`src/rtl/m_load_unit_pkg.sv`:
```
// Shared load-unit definitions: load op encodings, FSM states and op classification helpers.
// Reused by the decode stage so both sides agree on ld_op values.
package m_load_unit_pkg;

    localparam logic [2:0] LD_LW  = 3'd1;
    localparam logic [2:0] LD_LH  = 3'd2;
    localparam logic [2:0] LD_LHU = 3'd3;
    localparam logic [2:0] LD_LB  = 3'd4;
    localparam logic [2:0] LD_LBU = 3'd5;

    typedef enum logic [1:0] {
        ST_IDLE = 2'd0,
        ST_REQ  = 2'd1,
        ST_WAIT = 2'd2,
        ST_RESP = 2'd3
    } ld_state_e;

    function automatic logic op_is_legal(input logic [2:0] op);
        return (op >= LD_LW) && (op <= LD_LBU);
    endfunction

    function automatic logic op_misaligned(input logic [2:0] op, input logic [1:0] addr_lo);
        return ((op == LD_LW) && (addr_lo != 2'b00)) ||
               (((op == LD_LH) || (op == LD_LHU)) && addr_lo[0]);
    endfunction

endpackage

```
`src/rtl/load_extract.sv`:
```
// Little-endian lane selection and sign/zero extension of a returned memory word.
module load_extract
    import m_load_unit_pkg::*;
(
    input  logic [2:0]  i_op,
    input  logic [1:0]  i_addr_lo,
    input  logic [31:0] i_rdata,
    output logic [31:0] o_data
);

    logic [15:0] w_half;
    logic [7:0]  w_byte;

    always_comb begin
        w_half = i_addr_lo[1] ? i_rdata[31:16] : i_rdata[15:0];
        case (i_addr_lo)
            2'd0:    w_byte = i_rdata[7:0];
            2'd1:    w_byte = i_rdata[15:8];
            2'd2:    w_byte = i_rdata[23:16];
            default: w_byte = i_rdata[31:24];
        endcase
    end

    always_comb begin
        o_data = '0;
        case (i_op)
            LD_LW:   o_data = i_rdata;
            LD_LH:   o_data = {{16{w_half[15]}}, w_half};
            LD_LHU:  o_data = {16'h0000, w_half};
            LD_LB:   o_data = {{24{w_byte[7]}}, w_byte};
            LD_LBU:  o_data = {24'h000000, w_byte};
            default: o_data = '0;
        endcase
    end

endmodule

```
`src/rtl/m_load_unit.sv`:
```
// Single-outstanding load unit: request/grant/response handshake with wait timeout.
// Optional alignment trap enabled by defining LOAD_ALIGN_CHECK_EN.
module m_load_unit
    import m_load_unit_pkg::*;
#(
    parameter int TIMEOUT_CYCLES = 255
)(
    input  logic        clk,
    input  logic        reset,
    input  logic        ld_valid,
    input  logic [2:0]  ld_op,
    input  logic [31:0] ld_addr,
    output logic        ld_ready,
    output logic        stall,
    output logic        mem_req,
    output logic [31:0] mem_addr,
    input  logic        mem_gnt,
    input  logic        mem_rvalid,
    input  logic [31:0] mem_rdata,
    output logic        wb_valid,
    output logic [31:0] wb_data,
    output logic        ld_err
);

    localparam int CNT_W = $clog2(TIMEOUT_CYCLES + 1);

    ld_state_e        r_state;
    ld_state_e        w_next;
    logic [2:0]       r_op;
    logic [31:0]      r_addr;
    logic [CNT_W-1:0] r_cnt;
    logic [31:0]      r_wb_data;
    logic             r_err;
    logic [31:0]      w_ext;
    logic             w_reject;
    logic             w_timeout;

`ifdef LOAD_ALIGN_CHECK_EN
    assign w_reject = !op_is_legal(ld_op) || op_misaligned(ld_op, ld_addr[1:0]);
`else
    assign w_reject = !op_is_legal(ld_op);
`endif

    assign w_timeout = (r_cnt == CNT_W'(TIMEOUT_CYCLES - 1));

    load_extract u_load_extract (
        .i_op      (r_op),
        .i_addr_lo (r_addr[1:0]),
        .i_rdata   (mem_rdata),
        .o_data    (w_ext)
    );

    always_ff @(posedge clk) begin
        if (!reset) r_state <= ST_IDLE;
        else        r_state <= w_next;
    end

    always_comb begin
        w_next = r_state;
        case (r_state)
            ST_IDLE: if (ld_valid)                w_next = w_reject ? ST_RESP : ST_REQ;
            ST_REQ:  if (mem_gnt)                 w_next = mem_rvalid ? ST_RESP : ST_WAIT;
            ST_WAIT: if (mem_rvalid || w_timeout) w_next = ST_RESP;
            default:                              w_next = ST_IDLE;
        endcase
    end

    // Captured request and result; rejected or timed-out loads write back zero with an error.
    always_ff @(posedge clk) begin
        if (!reset) begin
            r_op      <= '0;
            r_addr    <= '0;
            r_cnt     <= '0;
            r_wb_data <= '0;
            r_err     <= 1'b0;
        end else begin
            case (r_state)
                ST_IDLE: if (ld_valid) begin
                    r_op   <= ld_op;
                    r_addr <= ld_addr;
                    r_cnt  <= '0;
                    r_err  <= w_reject;
                    if (w_reject) r_wb_data <= '0;
                end
                ST_REQ: if (mem_gnt && mem_rvalid) begin
                    r_err     <= 1'b0;
                    r_wb_data <= w_ext;
                end
                ST_WAIT: begin
                    if (mem_rvalid) begin
                        r_err     <= 1'b0;
                        r_wb_data <= w_ext;
                    end else if (w_timeout) begin
                        r_err     <= 1'b1;
                        r_wb_data <= '0;
                    end else begin
                        r_cnt <= r_cnt + CNT_W'(1);
                    end
                end
                default: r_err <= 1'b0;
            endcase
        end
    end

    always_comb begin
        ld_ready = 1'b0;
        stall    = 1'b1;
        mem_req  = 1'b0;
        wb_valid = 1'b0;
        ld_err   = 1'b0;
        mem_addr = {r_addr[31:2], 2'b00};
        wb_data  = r_wb_data;
        case (r_state)
            ST_IDLE: begin
                ld_ready = 1'b1;
                stall    = 1'b0;
            end
            ST_REQ:  mem_req = 1'b1;
            ST_RESP: begin
                wb_valid = 1'b1;
                ld_err   = r_err;
            end
            default: ;
        endcase
    end

endmodule

```
`config.mk`:
```
export PLATFORM = asap7
export DESIGN_NAME = m_load_unit
export DESIGN_NICKNAME = d
export VERILOG_FILES = /design/src/rtl/m_load_unit_pkg.sv /design/src/rtl/load_extract.sv /design/src/rtl/m_load_unit.sv
export SDC_FILE = /design/constraint.sdc
export NUM_CORES = 1
export LEC_CHECK = 0
export BUFFER_PORTS_ARGS = -buffer_cell BUFx2_ASAP7_75t_R
export CORE_UTILIZATION = 55
export CORNER = BC
export CTS_BUF_LIST = BUFx8_ASAP7_75t_R
export DETAILED_ROUTE_END_ITERATION = 16
export GPL_TIMING_DRIVEN = 0
export PLACE_DENSITY_LB_ADDON = 0.12
export SLEW_MARGIN = 20
export SYNTH_ARGS = -nofsm -noshare
export SYNTH_HDL_FRONTEND = slang
export SYNTH_SLANG_ARGS = --single-unit
export TNS_END_PERCENT = 10
```
`constraint.sdc`:
```
# times in ps, capacitances in fF
create_clock -name clk -period 545 [get_ports clk]
set_input_delay 54.5 -clock clk [delete_from_list [all_inputs] [get_ports clk]]
set_output_delay 54.5 -clock clk [all_outputs]
set_load 2 [all_outputs]
```
==> results.txt, run 1 <==
The synthesis-stage register bit count came out at between 70 and 80. Post-CTS repair changed the size of 0 cells. The largest fanout on the critical path came out at 10. The hold buffer count at CTS is 0. The overall fraction of global-route tracks in use came out at 0.114. The number of post-CTS setup repair buffers came out at 0. The signal on the critical path passes through NAND2x2, INVx2, BUFx2, BUFx2, BUFx2.

The max-cap check violation count came out at 0. The number of setup violations in the final report came out at 0. The actual transition at the worst max-transition pin is 57.9 ps. The worst setup path is captured at an output pin. The global placer's final weighted congestion came out at 0.597. The latest clock arrival within the worst-skew pair came out at 42 ps.

The combined area of all synthesized cells is 74.3 um2. The setup path with the least slack is of type flop to output pin. The highest clock rate is 3920 MHz. The minimum clock period after layout came out at roughly 250 ps. The longest individual stage delay on the worst path is ~58 ps. The reported net switching power is 0.000265 W. The H-tree was split into 3 levels. The mean number of vias per cell is between 7 and 8. Of the total power, the share spent switching nets is 0.354. Detailed placement finished with a half-perimeter wire length of 1360 um. The cell-internal power is 0.000484 W. The first-pass GRT wire length came out at 2710 um.

The number of distinct library cell variants in the gate-level netlist after synthesis is 39. The standard-cell row count is 42. The data arrival time of the worst path is 200 ps. The die covers ~190 um2.

The routed design has 1710 um of wire. The via count of the first global-routing pass is 6028. The average cell area after synthesis is about 0.12 um2. After layout, the worst setup slack is approximately 290 ps. Summed over all layers, the global routing overflow is 0. The violation count after the first detailed-route iteration is 151.

The I/O pin total came out at 141. The post-route clock skew is 3.06 ps. TritonCTS built the clock tree. The clock-pin slew on the worst setup and hold paths came out at between 10 and 15 ps.

IR analysis of the VDD net gives a maximum drop of 0.00307 V. For this design the static power due to leakage is 55.3 nW. The total clock sinks came out at 78.

The worst setup path is launched from a flop. The flow ran to the end, and the final reports show no timing, DRC or antenna violations. The most prevalent standard cell on the critical path is BUFx2_ASAP7_75t_R.

The headroom to the max-slew limit came out at 0.819. Measured on the finished design, the core utilization comes to 0.676. After routing the design area is 88.6 um2. In this run the clock root is driven by a BUFx8_ASAP7_75t_R.

The remaining routing DRC violations came out at 0. OpenSTA, run right after detailed placement, puts the worst setup slack at ~320 ps. The region available for standard cell placement spans 131 um2.

Ranked by total cell area, the synthesized netlist is headed by DFFHQNx1_ASAP7_75t_R (31%), AO21x1_ASAP7_75t_R (8.4%), BUFx2_ASAP7_75t_R (7.1%), OA211x2_ASAP7_75t_R (6.9%), INVx1_ASAP7_75t_R (5.8%). The count of vias placed by the detailed router came out at 6205. The longest clock path from root to sink contains 2 buffers. STA puts the critical path data required time at 491 ps.

The height of the die is 13.6 um. The total negative slack for setup checks is 0 ps. The effective utilization at floorplan is 0.567. The proportion of layout cells with a drive suffix above 1 is 0.486. The number of slew-limit violations in the final report came out at 0. Setup repair after global routing left no endpoint under its margin. The tightest min-delay check is of the primary input to flop type.

The post-synthesis cell type with the largest combined area is DFFHQNx1_ASAP7_75t_R. The share of async-settable or async-resettable flops after synthesis is 0. Summing internal, switching and leakage power gives 0.000749 W.

The final net count is 846. The count of antenna diodes in the layout is 0. In the synthesized netlist the dominant register cell turns out to be DFFHQNx1_ASAP7_75t_R. The final number of hold-violating endpoints is 0.

In this run the power density over the cells is approximately 8500 nW/um2. After detailed placement, the total cell area comes to 86.8 um2. For this run, the number of Yosys warnings is 1.

For this design, the slowest cell found on the critical path is DFFHQNx1_ASAP7_75t_R. The fraction of power consumed by combinational cells is 0.448. The portion of total power attributed to the clock network came out at 0.204. The remaining number of nets flagged by the antenna check after routing is 0. Synthesis produced ~630 cells. In the finished design, the share of the clock period the worst path needs comes to 0.468. The maximum number of pins on one net before global-route repair came out at 12.

The share of the Yosys chip area taken by registers is 0.306. The quantity of I/O buffers inserted on ports came out at 137. The layout overhead on the synthesized area came out at 19.3%.

The die boundary width is about 14 um. The share of Yosys cell area claimed by the top area cell type came out at 0.306. The number of detailed-routing iterations run before antenna repair is 4. The average wire per cell in the routed design is around 2.0 um.

The total clock buffers created by CTS is 9. The sequential fraction of design power came out at 0.348.
-- worst max-delay path, delay by kind of cell, from the launching register on --
kind,cells,cell delay (ps)
simple gates,1,16
buf+inv,4,81
flops,1,58
-- cells by family after synthesis --
logic type             count (synthesis)  synth area share
XOR/XNOR                               1           0.00216
buffers and inverters                188             0.157
AND/OR/NAND/NOR                      120             0.155
AO/OA/AOI/OAI                        237             0.379
other                                  1          0.000589
flip-flops                            78             0.306
-- state kept, by name, summed over array words and instances (netlist names) --
name,count
wb_data,32
r_state,2
r_err,1
r_op,3
r_addr,32
r_cnt,8
-- through the flow --
step | hold slack (ps) | cells
floorplan | 34.3 | 626
global placement | 35.2 | 847
detailed placement | 35.3 | 847
CTS | 32.1 | 861
global route | 31.4 | 861
finish | 31.9 | 861
-- metal layers --
layer	wire [um]	part of all wire	up-vias	track usage
M1	-	-	2446	-
M2	600	0.35	3254	0.233
M3	813	0.47	419	0.228
M4	212	0.12	86	0.0499
M5	87	0.051	0	0.0496
M6	0	0	0	0
M7	0	0	-	0
-- cells in the mapped netlist (8+ instances only) --
library cell,instances
INVx1_ASAP7_75t_R,98
DFFHQNx1_ASAP7_75t_R,78
BUFx2_ASAP7_75t_R,72
AO21x1_ASAP7_75t_R,71
OA211x2_ASAP7_75t_R,44
OA21x2_ASAP7_75t_R,36
AND2x2_ASAP7_75t_R,30
OR3x1_ASAP7_75t_R,26
AO221x1_ASAP7_75t_R,16
NAND2x1_ASAP7_75t_R,16
OAI22x1_ASAP7_75t_R,16
AND3x1_ASAP7_75t_R,13
OAI21x1_ASAP7_75t_R,12
AND4x1_ASAP7_75t_R,10
OA31x2_ASAP7_75t_R,8
-- layout make-up --
class,instances,area (um2)
Buffer,85,7.09
Clock buffer,9,1.57
Clock inverter,5,0.262
Fill cell,797,42.4
Inverter,103,4.58
Multi-Input combinational cell,358,39.8
Sequential cell,78,22.7
Tap cell,84,2.45
Tie cell,2,0.0875
Timing Repair Buffer,137,9.99
-- cell usage in the layout, fill, tap and decap left out, types with 4 or more instances in the layout --
cell type             netlist  routed
OAI21x1_ASAP7_75t_R        12      12
NOR2x1_ASAP7_75t_R          5       5
INVx1_ASAP7_75t_R          98     101
AO221x1_ASAP7_75t_R        16      16
NAND2x1_ASAP7_75t_R        16      16
AOI211x1_ASAP7_75t_R        5       5
AND3x1_ASAP7_75t_R         13      13
BUFx6f_ASAP7_75t_R          6       6
DFFHQNx1_ASAP7_75t_R       78      78
AND4x1_ASAP7_75t_R         10      10
OA211x2_ASAP7_75t_R        44      44
AO21x1_ASAP7_75t_R         71      71
AO31x2_ASAP7_75t_R          6       6
AO221x2_ASAP7_75t_R         4       4
OAI22x1_ASAP7_75t_R        16      16
BUFx8_ASAP7_75t_R           0       9
BUFx2_ASAP7_75t_R          72     209
OR3x1_ASAP7_75t_R          26      26
OR4x1_ASAP7_75t_R           6       6
AOI21x1_ASAP7_75t_R         7       7
AND2x2_ASAP7_75t_R         30      30
OA31x2_ASAP7_75t_R          8       8
BUFx3_ASAP7_75t_R           5       5
INVx2_ASAP7_75t_R           5       6
AO32x1_ASAP7_75t_R          6       6
OA21x2_ASAP7_75t_R         36      36
-- power by group through the flow --
stage | sequential (W) | clock, W | combinational, W
2_1_floorplan | 0.000266 | 0 | 0.000273
3_3_place_gp | 0.000267 | 0 | 0.000329
3_5_place_dp | 0.000268 | 0 | 0.000332
4_1_cts | 0.000261 | 0.000154 | 0.000334
5_1_grt | 0.000262 | 0.000161 | 0.000348
6_report | 0.000261 | 0.000153 | 0.000335
-- final timing paths --
kind / to / slack [ps] / cells past startpoint / from
hold reg to reg: wb_data[18] / 35 / 1 / wb_data[18]
setup / recovery: ld_ready / 290 / 5 / r_state[0]
hold / removal: r_addr[1] / 32 / 2 / ld_addr[1]
setup reg to reg: wb_data[28] / 322 / 8 / r_state[0]
No activity file was read; power rests on OpenSTA's default activity.
==> run 2: changes to the inputs <==
Settings changed: CORE_UTILIZATION 55 to 51.
Clock period 545 ps to 230 ps, I/O delays scaled along.
==> run 2 against run 1 <==
Against the previous run: clock-buffer cell count did not move; wire length up 1.8%; core utilization fell by 4.2 points; cell count is 2.9% higher; clock power grew to 2.7 times the previous value; final area rose by 2.3%; critical endpoint unchanged; largest power group unchanged; highest routed layer unchanged.
==> results.txt, run 2 (synthesis gave the netlist of run 1 again) <==
In the layout the commonest cells are BUFx2_ASAP7_75t_R (228), INVx1_ASAP7_75t_R (98), DFFHQNx1_ASAP7_75t_R (76). The routed length on M2 came out at 639 um (+6.5%). The reported net switching power is 0.000665 W (+150%). The critical path data required time came out at 207 ps (-283 ps). The combined area of the multi-input logic cells came out at 39.8 um2 (unchanged). The remaining routing DRC violations is 0 (unchanged). The count of H-tree levels built during CTS is 3 (unchanged). The highest clock rate came out at 4490 MHz.

The maximum number of pins on one net before global-route repair was 15 (+3). The area of the core is 143 um2 (+9.2%). The first-pass GRT wire length is 2760 um (+1.6%).

STA classifies the critical path startpoint as a flop. The number of inserted filler cells in the final layout came out at 816 (+2.4%). The buffer levels on the longest clock path came to 2 (unchanged). The overall fraction of global-route tracks in use was 0.108 (-0.00652).

The worst vdd rail ir drop is 0.00498 V (+62%). The data arrival time of the worst path came to 200 ps (about the same). The headroom to the max-slew limit is 0.851 (+0.0323). The max-cap check violation count came out at 0 (unchanged).

The cell-internal power is 0.00116 W (+140%). The minimum clock period after layout is 223 ps. The area occupied by registers came out at 22.8 um2 (+0.13%).

The number of detailed-routing iterations run before antenna repair came out at 4 (unchanged). The final net count came out at 865 (+2.2%). The layout overhead on the synthesized area is 22.0%. The average wire per cell in the routed design was 1.97 um (-1.1%).

The final number of hold-violating endpoints is 0 (unchanged). Setup repair after global routing left no endpoint under its margin. TritonCTS built the clock tree. The worst setup path is captured at an output pin. The remaining number of nets flagged by the antenna check after routing came out at 0 (unchanged). The switching part of the total power came to 0.364 (+0.00934).

The proportion of layout cells with a drive suffix above 1 came out at 0.506 (+0.0198). The quantity of I/O buffers inserted on ports was 137 (unchanged). The critical path is of the flop to output pin type.

The worst hold path belongs to the class primary input to flop. The number of slew-limit violations in the final report came out at 0 (unchanged). The count of antenna diodes in the layout was 0 (unchanged). The height of the die came out at 14.1 um (+3.3%).

The total power density per cell area was 20200 nW/um2 (+140%). The portion of total power attributed to the clock network came out at 0.223 (+0.019). Clock tree synthesis selected as its root buffer the cell BUFx8_ASAP7_75t_R. The effective utilization at floorplan is 0.519 (-0.0476). The M4 routed wirelength is 205 um (-3.3%). The number of setup violations in the final report came to 0 (unchanged). The sequential fraction of design power is 0.338 (-0.010). The most frequent standard cell in the layout excluding fill and tap cells is BUFx2_ASAP7_75t_R. The via count of the first global-routing pass came to 5978 (-0.83%). The latest clock arrival within the worst-skew pair came to 41 ps (about the same). The routed length on M3 is 814 um (+0.12%). The violation count after the first detailed-route iteration is 184 (+22%). The post-route clock skew is 2.36 ps (-0.705 ps). The I/O pin total came to 141 (unchanged). The overall die area is 198 um2 (+6.7%). The standard-cell row count came out at 44 (+4.8%). The count of vias placed by the detailed router came out at 6197 (-0.13%). The detailed-placement wirelength estimate came out at 1350 um (-0.40%). The run finished with clean final reports. The global-route congestion overflow total came out at 0 (unchanged). The fraction of power consumed by combinational cells came out at 0.439 (-0.009). The total clock sinks came out at 78 (unchanged). The sum of routed wire length over all layers was 1740 um (+1.8%). The leakage dissipation came out at 56.5 nW (+2.2%). The die boundary width is 14.1 um (+3.3%). The actual transition at the worst max-transition pin is 47.6 ps (-10.3 ps). The total clock buffers created by CTS came to 9 (unchanged). The total negative slack for setup checks is 0 ps (unchanged). The clock-pin slew on the worst setup and hold paths is 13 ps (about the same). The worst slack after detailed placement is 9.12 ps (-315 ps). The global placer's final weighted congestion came out at 0.592 (-0.82%). Of the available clock period, the critical path in the final layout requires 0.968. The final critical-path setup slack is 7.46 ps (-283 ps).

The mean number of vias per cell is 6.99 (-2.9%). The largest fanout on the critical path came out at 10 (unchanged).
## run 2: cell count changes in the layout (fill, tap and decap cells not counted)
cell	previous run	this run
BUFx2_ASAP7_75t_R	209	228
CKINVDCx5p33_ASAP7_75t_R	0	1
DFFHQNx1_ASAP7_75t_R	78	76
DFFHQNx2_ASAP7_75t_R	0	2
INVx1_ASAP7_75t_R	101	98
INVx3_ASAP7_75t_R	1	3
INVx4_ASAP7_75t_R	0	1
INVx5_ASAP7_75t_R	0	1
## run 2: area by class of cell
type	instances	area share
buffer	85	0.0781
clock buffer	9	0.0174
clock inverter	7	0.00868
inverter	103	0.0505
multi-input combinational	358	0.439
sequential	78	0.251
tap	88	0.0283
tie	2	0.000965
timing repair buffer	156	0.125
## run 2: path summary, 6_finish.rpt
kind	from	endpoint	slack [ps]	depth (start not counted)
hold reg to reg	wb_data[24]	wb_data[24]	36	1
setup / recovery	r_state[1]	ld_ready	7	5
hold / removal	ld_addr[0]	r_addr[0]	2	2
setup reg to reg	r_op[1]	wb_data[28]	12	6
## run 2: what timing repair did
item,CTS,global route
setup endpoints to repair,0,5
resized for setup,0,2
endpoints found under the hold margin,14,5
setup buffers,0,0
hold buffers,14,5
## run 2: per-layer routing
metal,GRT usage,vias up,share of wire
M1,-,2486,-
M2,0.232,3247,0.37
M3,0.213,386,0.47
M4,0.0403,78,0.12
M5,0.0414,0,0.048
M6,0,0,0
M7,0,-,0
## run 2: power by group through the flow
stage | combinational [W] | clock (W) | sequential, W
finish | 0.000802 | 0.000408 | 0.000618
CTS | 0.000799 | 0.000411 | 0.000618
global placement | 0.000784 | 0 | 0.000634
floorplan | 0.000646 | 0 | 0.000631
detailed placement | 0.000790 | 0 | 0.000634
global route | 0.000835 | 0.000427 | 0.000620
## run 2: critical path, cell delays in order, from the launching register on
cell                  delay, ps
DFFHQNx2_ASAP7_75t_R         55
NAND2x2_ASAP7_75t_R          17
INVx2_ASAP7_75t_R             9
BUFx2_ASAP7_75t_R            24
BUFx2_ASAP7_75t_R            28
BUFx2_ASAP7_75t_R            21
## run 2: metrics by stage
stage	hold slack [ps]	power (W)	utilization	instance area, um2	cells
6_report	1.51	0.00183	0.634	90.7	886
5_1_grt	0.0201	0.00188	0.634	90.7	886
4_1_cts	0.000857	0.00183	0.631	90.3	881
3_5_place_dp	35.4	0.00142	0.607	86.9	851
3_3_place_gp	35.2	0.00142	0.607	86.9	851
2_1_floorplan	34.1	0.00128	-	74.3	626
==> run 3: changes to the inputs <==
Settings changed: BUFFER_PORTS_ARGS -buffer_cell BUFx2_ASAP7_75t_R to not set, CORE_UTILIZATION 51 to 55, DONT_BUFFER_PORTS set to 1, HOLD_SLACK_MARGIN set to 5.0, SKIP_CTS_REPAIR_TIMING set to 1.
==> run 3 against run 2 <==
Against the previous run: maximum frequency increased by 0.23%; clock skew grew 0.096 ps; clock power rose by 5.1%; critical path depth grew 3; cell count decreased by 10%; worst hold slack improved by 4.6 ps; die area down 6.3%; sequential share of layout area increased by 1.9 points; global-route usage grew 0.17 points; via count fell by 2.9%; clock-buffer cell count increased by 2; first-iteration DRC count down 34%; critical path type is now flop to flop; highest routed layer unchanged.
==> results.txt, run 3 (synthesis gave the netlist of run 1 again) <==
The run finished with clean final reports. The proportion of layout cells with a drive suffix above 1 is 0.445 (-0.0610). The final critical-path setup slack came out at 7.97 ps (+0.511 ps). The die boundary width came to 13.6 um (-3.2%). The final period utilization was 0.965 (-0.00222). The most numerous cell type found on the critical path is BUFx6f_ASAP7_75t_R. In this run the worst setup path begins at r_state[1].

TritonCTS built the clock tree. The final number of hold-violating endpoints was 0 (unchanged). The routed length on M2 is 597 um (-6.6%). The fraction of power consumed by combinational cells came out at 0.422 (-0.017). The maximum number of pins on one net before global-route repair is 14 (-1). The area growth from synthesis to layout is 13.4%. The actual transition at the worst max-transition pin came out at 51.9 ps (+4.29 ps). The data arrival time of the worst path came to 252 ps (+53 ps). STA classifies the critical path startpoint as a flop.

The M4 routed wirelength came out at 233 um (+14%). The number of setup violations in the final report came out at 0 (unchanged). The latest clock arrival within the worst-skew pair is 41 ps (about the same). The combined area of the multi-input logic cells came out at 39.8 um2 (unchanged). The final net count is 779 (-9.9%). The element type at the critical path end is a flop. The cell-internal power is 0.00117 W (+0.44%).

The max-cap check violation count came out at 0 (unchanged). The count of antenna diodes in the layout was 0 (unchanged). The buffer levels on the longest clock path came to 2 (unchanged). The leakage dissipation is 52.0 nW (-8.0%).

The tree is rooted in a BUFx8_ASAP7_75t_R. The top cell types in the final layout, fill and taps aside, are BUFx2_ASAP7_75t_R (142), INVx1_ASAP7_75t_R (98), DFFHQNx1_ASAP7_75t_R (77). The area of the core came to 131 um2 (-8.4%). The effective utilization at floorplan came to 0.567 (+0.0476). The number of inserted filler cells in the final layout came out at 709 (-13%). The total clock sinks came out at 78 (unchanged).

By startpoint and endpoint, the worst setup path is classified as flop to flop. The critical path data required time is 260 ps (+53 ps). The highest clock rate is 4500 MHz (+0.23%). The overall die area came out at 186 um2 (-6.3%). The mean number of vias per cell came out at 7.56 (+8.1%).

The count of H-tree levels built during CTS came out at 3 (unchanged). The number of detailed-routing iterations run before antenna repair is 6 (+2). The headroom to the max-slew limit is 0.838 (-0.0134). Setup repair after global routing left no endpoint under its margin. The standard-cell row count is 42 (-4.5%). The minimum clock period after layout is 222 ps (-0.511 ps). The sequential fraction of design power is 0.341 (+0.003). The total power density per cell area is 21500 nW/um2 (+6.6%). The overall fraction of global-route tracks in use was 0.110 (+0.00175). The worst vdd rail ir drop is 0.00653 V (+31%). The height of the die came to 13.6 um (-3.2%). The area occupied by registers is 22.8 um2 (about the same). The routed length on M3 came out at 831 um (+2.1%). The worst slack after detailed placement is 9.14 ps (+0.0205 ps). The detailed-placement wirelength estimate came out at 1320 um (-2.3%). The total clock buffers created by CTS is 9 (unchanged). The min-delay analysis places its worst path in the category primary input to flop. The sum of routed wire length over all layers came out at 1780 um (+2.2%). The quantity of I/O buffers inserted on ports is 0 (-100%). The slowest stage of the critical path belongs to the cell DFFHQNx1_ASAP7_75t_R. In this run the critical register-to-register path is captured at wb_data[27]. The violation count after the first detailed-route iteration is 122 (-34%). The reported net switching power came out at 0.000643 W (-3.3%). The reg-to-reg setup timing slack is 8 ps (-4 ps). The worst register-to-register path begins at r_state[1]. The post-route clock skew came out at 2.46 ps (+0.0955 ps). The average wire per cell in the routed design is 2.24 um (+14%). The first-pass GRT wire length is 2530 um (-8.2%).

The library cell used most frequently in the layout, excluding fill and tap cells, is BUFx2_ASAP7_75t_R. The remaining routing DRC violations is 0 (unchanged). The I/O pin total came out at 141 (unchanged).

The signal on the critical path passes through BUFx6f, OR3x1, AO21x1, BUFx6f, AO31x2, BUFx6f, BUFx12f, OAI22x1. The remaining number of nets flagged by the antenna check after routing is 0 (unchanged). The global-route congestion overflow total is 0 (unchanged).

The clock-pin slew on the worst setup and hold paths is 14 ps (about the same). The cell area after placement is 76.8 um2 (-12%). The global placer's final weighted congestion came out at 0.596 (+0.64%). The core occupancy in the finished layout is 0.643 (+0.00893).

The worst hold path begins at reset. The end point of the critical path is wb_data[27]. The largest fanout on the critical path came out at 10 (unchanged). The finished layout cell area came to 84.2 um2 (-7.1%). The via count of the first global-routing pass is 5291 (-11%).

The count of vias placed by the detailed router came to 6018 (-2.9%). The portion of total power attributed to the clock network is 0.237 (+0.014). The switching part of the total power came out at 0.355 (-0.00879).

The number of slew-limit violations in the final report is 0 (unchanged). The longest individual stage delay on the worst path came out at 56 ps (about the same). The post-layout total power came to 0.00181 W (-0.93%).

The total negative slack for setup checks is 0 ps (unchanged). The cell depth of the worst flop-to-flop path is 8 (+2).
run 3: cell types whose count changed in the layout (fill, tap and decap cells not counted), sizes merged:
cell / before / now
CKINVDC: 1 / 0
INV: 109 / 108
BUF: 250 / 166
run 3: area by class of cell:
cell class,count,share of cell area
Clock buffer,11,0.0228
Buffer,85,0.0841
Sequential cell,78,0.270
Tap cell,84,0.0291
Multi-Input combinational cell,358,0.473
Inverter,103,0.0544
Tie cell,2,0.00104
Clock inverter,5,0.00467
Timing Repair Buffer,70,0.0606
run 3: worst max-delay path, delay by kind of cell (launching register included):
kind                   cells  cell delay [ps]
AND/OR/NAND/NOR            1               24
AO/OA/AOI/OAI              3               45
flip-flops                 1               56
buffers and inverters      4               75
run 3: how the worst min path moves through the flow:
stage | slack, ps | cells after the start | endpoint
2_1_floorplan | 34 | 1 | r_addr[0]
3_3_place_gp | 34 | 1 | r_addr[6]
3_5_place_dp | 34 | 1 | r_addr[14]
4_1_cts | -11 | 1 | r_addr[20]
5_1_grt | 6 | 3 | r_err
6_report | 6 | 3 | r_err
run 3: power groups by stage:
| stage | combinational, W | clock [W] | sequential, W |
|---|---|---|---|
| 2_1_floorplan | 0.000646 | 0 | 0.000631 |
| 3_3_place_gp | 0.000704 | 0 | 0.000634 |
| 3_5_place_dp | 0.000712 | 0 | 0.000634 |
| 4_1_cts | 0.000715 | 0.000434 | 0.000618 |
| 5_1_grt | 0.000793 | 0.000447 | 0.000620 |
| 6_report | 0.000764 | 0.000429 | 0.000618 |
run 3: routing by layer:
| layer | GRT usage | part of all wire |
|---|---|---|
| M7 | 0 | 0 |
| M6 | 0 | 0 |
| M5 | 0.0562 | 0.068 |
| M4 | 0.0614 | 0.13 |
| M3 | 0.211 | 0.47 |
| M2 | 0.212 | 0.33 |
run 3: stage by stage:
step,hold slack (ps),instances
floorplan,34.1,626
global placement,34.1,710
detailed placement,34.2,710
CTS,-11.4,726
global route,5.86,796
finish,6.08,796
